==> src/rtl/instr_fetch.sv <==
// Instruction fetch controller: issues one word request per fetch, holds the
// returned instruction in IR until decode takes it, and flags memory timeouts.
module instr_fetch #(
    parameter int TIMEOUT = 16
) (
    input  logic        clk,
    input  logic        rst,
    input  logic [31:0] PC,
    input  logic        fetch_en,
    input  logic        flush,
    output logic        imem_req,
    output logic [31:0] imem_addr,
    input  logic        imem_ack,
    input  logic [31:0] imem_rdata,
    output logic [31:0] IR,
    output logic        ir_valid,
    input  logic        ir_ready,
    output logic        PCWr,
    output logic        fetch_err,
    output logic [31:0] fetch_cnt
);
    // state | meaning
    // IDLE  | no request outstanding, IR empty or already consumed
    // BUSY  | request outstanding, response will be captured
    // FULL  | IR holds an instruction waiting for decode
    // DROP  | request outstanding after flush, response will be discarded
    typedef enum logic [1:0] {IDLE, BUSY, FULL, DROP} state_t;

    localparam logic [7:0] TMR_LOAD = 8'(TIMEOUT - 1);

    state_t      state, state_nx;
    logic [7:0]  timer, timer_nx;
    logic        req_nx, valid_nx, pcwr_nx, err_nx;
    logic [31:0] addr_nx, ir_nx, cnt_nx;

    always_ff @(posedge clk or negedge rst) begin
        if (!rst) begin
            state     <= IDLE;
            timer     <= '0;
            imem_req  <= 1'b0;
            imem_addr <= '0;
            IR        <= '0;
            ir_valid  <= 1'b0;
            PCWr      <= 1'b0;
            fetch_err <= 1'b0;
            fetch_cnt <= '0;
        end else begin
            state     <= state_nx;
            timer     <= timer_nx;
            imem_req  <= req_nx;
            imem_addr <= addr_nx;
            IR        <= ir_nx;
            ir_valid  <= valid_nx;
            PCWr      <= pcwr_nx;
            fetch_err <= err_nx;
            fetch_cnt <= cnt_nx;
        end
    end

    // Timer counts down from TIMEOUT-1; zero with no ack is the final BUSY cycle.
    always_comb begin
        state_nx = state;
        timer_nx = timer;
        req_nx   = imem_req;
        addr_nx  = imem_addr;
        ir_nx    = IR;
        valid_nx = ir_valid;
        pcwr_nx  = 1'b0;
        err_nx   = fetch_err;
        cnt_nx   = fetch_cnt;
        if (flush) err_nx = 1'b0;
        case (state)
            IDLE: begin
                if (fetch_en && !flush && !fetch_err) begin
                    req_nx   = 1'b1;
                    addr_nx  = {PC[31:2], 2'b00};
                    timer_nx = TMR_LOAD;
                    state_nx = BUSY;
                end
            end
            BUSY: begin
                if (imem_ack) begin
                    req_nx = 1'b0;
                    if (flush) begin
                        state_nx = IDLE;
                    end else begin
                        ir_nx    = imem_rdata;
                        valid_nx = 1'b1;
                        pcwr_nx  = 1'b1;
                        cnt_nx   = fetch_cnt + 32'd1;
                        state_nx = FULL;
                    end
                end else if (timer == 8'd0) begin
                    req_nx   = 1'b0;
                    err_nx   = !flush;
                    state_nx = IDLE;
                end else begin
                    timer_nx = timer - 8'd1;
                    if (flush) state_nx = DROP;
                end
            end
            DROP: begin
                if (imem_ack || timer == 8'd0) begin
                    req_nx   = 1'b0;
                    state_nx = IDLE;
                end else begin
                    timer_nx = timer - 8'd1;
                end
            end
            FULL: begin
                if (flush) begin
                    valid_nx = 1'b0;
                    state_nx = IDLE;
                end else if (ir_ready) begin
                    valid_nx = 1'b0;
                    if (fetch_en) begin
                        req_nx   = 1'b1;
                        addr_nx  = {PC[31:2], 2'b00};
                        timer_nx = TMR_LOAD;
                        state_nx = BUSY;
                    end else begin
                        state_nx = IDLE;
                    end
                end
            end
            default: state_nx = IDLE;
        endcase
    end
endmodule

==> config.mk <==
export PLATFORM = asap7
export DESIGN_NAME = instr_fetch
export DESIGN_NICKNAME = d
export VERILOG_FILES = /design/src/rtl/instr_fetch.sv
export SDC_FILE = /design/constraint.sdc
export NUM_CORES = 1
export LEC_CHECK = 0
export BUFFER_PORTS_ARGS = -buffer_cell BUFx4_ASAP7_75t_R
export CAP_MARGIN = 5
export CORE_MARGIN = 1
export CORE_UTILIZATION = 50
export CORNER = BC
export DETAILED_ROUTE_END_ITERATION = 12
export PLACE_DENSITY = 0.75
export SYNTH_ARGS = -nofsm -noshare
export SYNTH_HDL_FRONTEND = slang
export SYNTH_SLANG_ARGS = --single-unit
==> constraint.sdc <==
# times in ps, capacitances in fF
create_clock -name clk -period 535 [get_ports clk]
set_input_delay 107 -clock clk [delete_from_list [all_inputs] [get_ports clk]]
set_output_delay 107 -clock clk [all_outputs]
set_load 3 [all_outputs]
==> impl_metrics.ini, run 1 <==
[sta]
rsz0062_at_grt = false
fin_crit_sh_pct = 58.0
relSlewSlack_pct = 28.9
min_period_ps = 310
finalSetupViolCount = 0
clock_skew_ps = 3.70
max_freq_mhz = 3220
holdWs_ps = 46.3
drv_slew = 0
final.setup.tns_ps = 0
tightest_slew_ps = 228
hold_viol_final = 0

[logic_synthesis]
synth_cells = 496
yosysWarnings = 1
yosysSeqAreaShare_pct = 55.8
yosys.cell_types.count = 25
synth_seq_cells = 108
avgSynthCellArea_um2 = 0.148
netlist_area_um2 = 73.3

[cells_and_area]
postLayoutCellArea_um2 = 98.2
drive_gt1_share_pct = 34.0
nNetsFinal = 830
n_fill_cell = 787
n_antenna_cell = 0
final_util_pct = 68.6
syn_to_final_growth_pct = 33.9

[route]
viasPerCell = 6.12
drc = 0
dr.pass1.iters = 4
drt-m2-wl_um = 531
finalWirelength_um = 1490
wl_m4_um = 149
top_layer = M5
vias = 5221
wl_per_cell_um = 1.74
drtIter0Drc = 124
dr_wl_m3_um = 706
drt.antenna.violating_nets = 0

[power]
p_per_area_nw_per_um2 = 10500
p_sw_uw = 342
intPower_uw = 688
power_mw = 1.03
seqPwrFrac_pct = 40.2
clkPwrFrac_pct = 19.4
p_leak_nw = 47.2
sw_frac_of_total_pct = 33.2
pwr-share-comb_pct = 40.4
ir_drop_mv = 3.13

[cts]
cts_num_sinks = 108
clockBufferDepth = 2
cts-resized-gates = 0
cts_tree = built
cts.htree.levels = 3
clock-root-buffer = BUFx4
insertion_delay_ps = 50
cts_buffers = 9
postCtsSetupRepairBufs = 0
clk_pin_slew_ps = 23
cts_hold_repair.buffers = 0

[placement]
gp_congestion = 0.558
post_dp_cell_area_um2 = 96.0
io_buffers = 165
dpl.hpwl_um = 1110

[floorplanning]
io_pins = 170
die_h_um = 14.1
coreArea_um2 = 143
initial_utilization_pct = 51.2
rows = 44
die_area_um2 = 199
die_x_um = 14.1

[worst_setup_path]
reg2reg_from = state[0]
path_class = register to register
crit_path_end_kind = register
crit_fanout = 35
worstSetupStartpointType = register
arrival_ps = 347
cp.required_ps = 571
startpoint = state[0]

[global_route]
grt_pass1_vias = 4948
track_usage_pct = 9.38
grt_overflow = 0
grt_pass1_wl_um = 2380
grt_max_degree = 109

[min_path]
hp-class = register to register
hold_path_startpoint = fetch_cnt[28]

[outcome]
outcome = completed

[run]
cap_violations = 0
## per-layer routing
layer	vias up	global-route usage (%)
M4	112	2.77
M5	0	4.50
M6	0	0
M2	2807	21.0
M1	1955	-
M3	347	18.0
M7	-	0
## worst paths after layout
check	endpoint	slack (ps)	cells past startpoint
max in group asynchronous	IR[10]	394	1
worst min-delay path	fetch_cnt[28]	46	2
min in group asynchronous	imem_addr[25]	78	1
worst max register to register	IR[23]	225	5
worst max-delay path	IR[23]	225	5
worst min register to register	fetch_cnt[28]	46	2
## synth_stat cells
| cell type | instances | share of area (%) |
|---|---|---|
| DFFASRHQNx1 | 108 | 56 |
| INVx1 | 108 | 6.4 |
| AO21x1 | 71 | 8.5 |
| NOR2x1 | 37 | 4.4 |
| AND2x2 | 36 | 4.3 |
| XNOR2x2 | 25 | 5.5 |
| OR4x1 | 20 | 2.8 |
| BUFx2 | 18 | 1.8 |
| OR3x1 | 18 | 2.1 |
| OR2x2 | 8 | 0.95 |
| OA21x2 | 7 | 0.97 |
| AND3x1 | 5 | 0.60 |
| AOI21x1 | 5 | 0.80 |
| XNOR2x1 | 5 | 1.2 |
| OAI21x1 | 4 | 0.64 |
| OR5x1 | 4 | 0.64 |
| AND4x1 | 3 | 0.42 |
| AO22x1 | 3 | 0.54 |
| BUFx3 | 3 | 0.36 |
| AND5x1 | 2 | 0.32 |
| NAND2x1 | 2 | 0.24 |
| AO31x2 | 1 | 0.32 |
| AOI211x1 | 1 | 0.24 |
| TIEHIx1 | 1 | 0.060 |
| TIELOx1 | 1 | 0.060 |
## final cells by class
cell class	count	area (um^2)	share of cell area, %
repair buffers	166	16.9	17.2
clock inverters	1	0.0875	0.0891
clock buffers	15	2.10	2.14
flip-flops and latches	108	40.9	41.7
well taps	88	2.57	2.61
tie cells	110	4.81	4.90
multi-input cells	257	26.0	26.5
inverters	108	4.72	4.81
## metrics by stage
step | worst slack [ps] | cells
final | 225 | 853
after global routing | 211 | 853
after CTS | 226 | 853
after detailed placement | 185 | 837
after global placement | 188 | 837
after floorplan | 274 | 604
## state kept, by name, indices dropped and copies added, names as in the netlist
register   flops
ir_valid       1
PCWr           1
imem_addr     30
state          2
IR            32
timer          8
fetch_cnt     32
imem_req       1
fetch_err      1
## power by group through the flow
stage               registers, mW  clock network (mW)  logic (mW)
finish                      0.414               0.200       0.416
global route                0.419               0.210       0.433
CTS                         0.414               0.203       0.418
detailed placement          0.422                   0       0.417
global placement            0.421                   0       0.414
floorplan                   0.412                   0       0.248
## logic make-up after synthesis
logic type,Yosys count,share of synthesized area [%]
other,2,0.119
AOI/OAI and AO/OA,92,12.0
buffers and inverters,129,8.59
xor gates and xnor gates,30,6.66
DFF,108,55.8
and+or+nand+nor,135,16.8
## cells in the final DEF (no fill, tap or decap), drive strengths merged, types with 3 or more instances in the layout
cell type / Yosys / layout
AO21: 71 / 71
OR2: 8 / 8
AND3: 5 / 5
OAI21: 4 / 4
AND4: 3 / 3
TIEHI: 1 / 108
XNOR2: 30 / 30
OR5: 4 / 4
OR4: 20 / 20
BUF: 21 / 181
AND2: 36 / 36
OA21: 7 / 7
DFFASRHQN: 108 / 108
NOR2: 37 / 37
OR3: 18 / 18
INV: 108 / 109
AO22: 3 / 3
AOI21: 5 / 5
## worst max-delay path: stages (launching register included)
cell and delay [ps]:
DFFASRHQNx1 84, OR4x1 40, BUFx3 31, INVx1 83
AND2x2 32, AO21x1 12
Power figures use the tool's default switching activity.
==> run 2, diff against run 1 <==
clock period = 315 ps   (was 535 ps; I/O delays follow)
==> run 2 against run 1 <==
Effect of this change:
- clock-buffer cell count did not move
- core utilization is 0.54 points higher
- hold slack lost 22 ps
- sequential power is 69% higher
- cell count is 0.94% higher
- global-route usage is 0.22 points higher
- die area did not move
- worst setup slack got worse by 150 ps
- combinational power grew 71%
- non-clock buffer count is 8 higher
==> impl_metrics.ini, run 2 (synthesized netlist as in run 1, its figures left out) <==
[outcome]
outcome = completed

[floorplanning]
rows = 44
io_pins = 170
die_area_um2 = 199
coreArea_um2 = 143
die_h_um = 14.1
initial_utilization_pct = 51.2
die_x_um = 14.1

[power]
p_per_area_nw_per_um2 = 17700
pwr-share-comb_pct = 40.8
p_leak_nw = 48.0
clkPwrFrac_pct = 19.1
intPower_mw = 1.16
seqPwrFrac_pct = 40.1
sw_frac_of_total_pct = 33.5
ir_drop_mv = 4.54
p_sw_uw = 586

[cells_and_area]
multi_input_area_um2 = 26.0
mostFrequentLayoutCells = BUFx4 (174), DFFASRHQNx1 (108), TIEHIx1 (108), INVx1 (108), AO21x1 (71)
syn_to_final_growth_pct = 34.9
regArea_um2 = 40.9
final_util_pct = 69.2
n_fill_cell = 775
top_regs = IR: 32 flops, fetch_cnt: 32 flops, imem_addr: 30 flops
drive_gt1_share_pct = 34.7
n_antenna_cell = 0
final_common_cell = BUFx4
nNetsFinal = 838
postLayoutCellArea_um2 = 98.9

[sta]
fin_crit_sh_pct = 75.2
tightest_slew_ps = 174
hold_viol_final = 0
rsz0062_at_grt = false
relSlewSlack_pct = 45.7
min_period_ps = 237
clock_skew_ps = 3.68
drv_slew = 0
holdWs_ps = 24.1
max_freq_mhz = 4220
final.setup.tns_ps = 0
finalSetupViolCount = 0
finalWorstSetupSlack_ps = 78.2

[worst_setup_path]
crit_buf_inv = 1
max_stage_delay_ps = 54
critical-path-top-delay-family = simple AND/OR/NAND/NOR gates
crit_path_end_kind = register
crit_path_end = fetch_cnt[25]
cp.required_ps = 353
cp_cell_sequence = INVx1, OR5x1, OR4x1, OR3x1, XNOR2x2
rrSetupSlack_ps = 78
crit_fanout = 10
worstSetupStartpointType = register
worstRegToRegCells = 5
path_depth = 5
arrival_ps = 274
r2r-end = fetch_cnt[25]
startpoint = state[1]
critical-path-slowest-cell = DFFASRHQNx1
path_class = register to register
reg2reg_from = state[1]

[cts]
cts_num_sinks = 108
insertion_delay_ps = 50
clk_pin_slew_ps = 23
clockBufferDepth = 2
postCtsSetupRepairBufs = 0
cts.htree.levels = 3
cts_buffers = 9
cts-resized-gates = 0
clock-root-buffer = BUFx4
cts_hold_repair.buffers = 0
cts_tree = built

[route]
finalWirelength_um = 1540
drt.antenna.violating_nets = 0
viasPerCell = 6.16
drtIter0Drc = 132
wl_per_cell_um = 1.79
vias = 5301
drc = 0
dr.pass1.iters = 4

[run]
cap_violations = 0

[global_route]
grt_overflow = 0
grt_pass1_vias = 5116
track_usage_pct = 9.60
grt_pass1_wl_um = 2440
grt_max_degree = 71

[placement]
pre_cts_ws_ps = 59.7
io_buffers = 165
gp_congestion = 0.577
dpl.hpwl_um = 1190
post_dp_cell_area_um2 = 96.8

[min_path]
hp-class = input pin to asynchronous set/reset pin
-- run 2: cell count changes in the layout (fill, tap and decap cells not counted), sizes merged --
| cell | previous run | this run |
|---|---|---|
| BUF | 181 | 189 |
-- run 2: final cells by class --
| class | instances | share of cell area, % |
|---|---|---|
| flip-flops and latches | 108 | 41.4 |
| multi-input cells | 257 | 26.3 |
| repair buffers | 174 | 17.9 |
| tie cells | 110 | 4.86 |
| inverters | 108 | 4.78 |
| well taps | 88 | 2.59 |
| clock buffers | 15 | 2.06 |
| clock inverters | 1 | 0.103 |
-- run 2: metal layers --
| layer | GRT usage (%) | vias to the layer above | part of all wire (%) | wire length (um) |
|---|---|---|---|---|
| M7 | 0 | - | 0 | 0 |
| M6 | 0 | 0 | 0 | 0 |
| M5 | 4.69 | 0 | 6.5 | 100 |
| M4 | 3.20 | 111 | 10 | 161 |
| M3 | 19.2 | 356 | 49 | 750 |
| M2 | 20.2 | 2864 | 34 | 525 |
| M1 | - | 1970 | - | - |
-- run 2: how the worst min path moves through the flow --
stage | to | slack, ps | cells after the start
2_1_floorplan | timer[7] | 45 | 1
3_3_place_gp | fetch_cnt[28] | 45 | 2
3_5_place_dp | fetch_cnt[27] | 47 | 2
4_1_cts | imem_addr[27] | 28 | 2
5_1_grt | imem_addr[25] | 21 | 1
6_report | imem_addr[25] | 24 | 1
-- run 2: worst register-to-register path: stages (launching register included) --
cell and delay (ps):
DFFASRHQNx1 54, INVx1 20, OR5x1 45, OR4x1 53, OR3x1 31, XNOR2x2 21
-- run 2: metrics by stage --
| stage | total power [mW] | std cells |
|---|---|---|
| after floorplan | 1.12 | 604 |
| after global placement | 1.42 | 845 |
| after detailed placement | 1.43 | 845 |
| after CTS | 1.75 | 861 |
| after global routing | 1.80 | 861 |
| final | 1.75 | 861 |
-- run 2: power groups by stage --
stage / Sequential [mW] / Combinational [mW] / Clock (mW)
after global placement: 0.711 / 0.708 / 0
after detailed placement: 0.715 / 0.714 / 0
final: 0.700 / 0.713 / 0.335
after global routing: 0.708 / 0.740 / 0.352
after CTS: 0.701 / 0.717 / 0.336
after floorplan: 0.700 / 0.421 / 0
==> run 3, diff against run 2 <==
clock period = 239 ps   (was 315 ps; I/O delays follow)
==> run 3 against run 2 <==
Effect of this change:
- first-iteration DRC count up 7.6%
- power up 29%
- clock skew up 0.16 ps
- largest cell class unchanged
- largest power group unchanged
==> impl_metrics.ini, run 3 (synthesized netlist as in run 1, its figures left out) <==
[outcome]
outcome = completed

[power]
p_per_area_nw_per_um2 = 22700
p_leak_nw = 48.2
ir_drop_mv = 5.56

[cts]
clock-root-buffer = BUFx4
clk_pin_slew_ps = 22
cts_hold_repair.buffers = 0
cts.htree.levels = 3
cts-resized-gates = 0
postCtsSetupRepairBufs = 0
insertion_delay_ps = 49
clockBufferDepth = 2
cts_buffers = 9
cts_num_sinks = 108
cts_tree = built

[floorplanning]
io_pins = 170
die_area_um2 = 199
rows = 44
die_h_um = 14.1
coreArea_um2 = 143
initial_utilization_pct = 51.2
die_x_um = 14.1

[route]
drtIter0Drc = 142
drt.antenna.violating_nets = 0
vias = 5241
wl_per_cell_um = 1.76
viasPerCell = 6.05
dr.pass1.iters = 3
finalWirelength_um = 1520
drc = 0

[sta]
finalSetupViolCount = 0
max_freq_mhz = 4390
rsz0062_at_grt = false
hold_viol_final = 0
min_period_ps = 228
final.setup.tns_ps = 0
drv_slew = 0
relSlewSlack_pct = 68.2
clock_skew_ps = 3.84
fin_crit_sh_pct = 95.3
tightest_slew_ps = 102

[worst_setup_path]
max_stage_delay_ps = 49
cp.required_ps = 275
crit_path_end_kind = register
worstSetupStartpointType = register
arrival_ps = 264
critical-path-slowest-cell = DFFASRHQNx1
crit_fanout = 8
cp_cell_sequence = OR4x1, OR5x1, OR4x1, OR5x1, XNOR2x1
path_class = register to register

[cells_and_area]
n_antenna_cell = 0
top_regs = IR: 32 flops, fetch_cnt: 32 flops, imem_addr: 30 flops
syn_to_final_growth_pct = 35.2
final_common_cell = BUFx4
drive_gt1_share_pct = 35.1
regArea_um2 = 40.9
multi_input_area_um2 = 26.0
mostFrequentLayoutCells = BUFx4 (174), DFFASRHQNx1 (108), TIEHIx1 (108), INVx1 (108), AO21x1 (71)
n_fill_cell = 804
nNetsFinal = 843
stdcell_count = 866

[run]
cap_violations = 0

[placement]
dpl.hpwl_um = 1180
dp_cells = 850
gp_congestion = 0.562
io_buffers = 165

[min_path]
hp-class = input pin to asynchronous set/reset pin

[global_route]
grt_pass1_vias = 5146
grt_max_degree = 54
grt_pass1_wl_um = 2440
track_usage_pct = 9.60
grt_overflow = 0
## run 3: cell types whose count changed in the layout (fill, tap and decap cells not counted)
cell and change:
BUFx12 -2, BUFx2 +1, BUFx3 +4, BUFx6f +1
INVx4 +1
## run 3: worst paths after layout
kind,slack [ps],from,cells after the start,endpoint
worst max-delay path,11,fetch_cnt[6],5,fetch_cnt[27]
worst min-delay path,11,rst,1,fetch_cnt[26]
worst max register to register,11,fetch_cnt[6],5,fetch_cnt[27]
worst min register to register,47,fetch_cnt[28],2,fetch_cnt[28]
max in group asynchronous,156,rst,2,imem_addr[24]
min in group clk,14,PC[25],2,imem_addr[25]
## run 3: layout make-up
type	instances	share of cell area, %
tie	110	4.85
timing repair buffer	179	18.4
clock inverter	2	0.191
clock buffer	14	1.66
tap	88	2.59
multi-input combinational	257	26.2
inverter	108	4.77
sequential	108	41.3
## run 3: per-stage QoR
| stage | utilization [%] | setup slack, ps | instance area [um^2] | total power [mW] | hold WS [ps] |
|---|---|---|---|---|---|
| 2_1_floorplan | - | 20.7 | 78.0 | 1.48 | 30.9 |
| 3_5_place_dp | 68.0 | 10.6 | 97.3 | 1.88 | 47.2 |
| 5_1_grt | 69.3 | 5.53 | 99.1 | 2.33 | 10.6 |
| 4_1_cts | 69.3 | 11.6 | 99.1 | 2.27 | 12.4 |
| 3_3_place_gp | 68.0 | 9.98 | 97.3 | 1.87 | 45.6 |
| 6_report | 69.3 | 11.3 | 99.1 | 2.25 | 11.3 |
## run 3: layer usage
layer	vias up	routed length (um)	global-route usage [%]
M2	2821	536	21.0
M1	1979	-	-
M5	0	95	4.29
M7	-	0	0
M3	332	746	19.1
M6	0	0	0
M4	109	141	2.81
## run 3: critical path: cells and delay by family, from the launching register on
kind,cells,cell delay [ps]
xor+xnor,1,10
simple gates,4,153
flops,1,49
## run 3: where the power goes
part	leakage (nW)	switching, mW	internal [mW]
clock	1.45	0.218	0.173
combinational	34.4	0.444	0.497
sequential	12.3	0.106	0.815
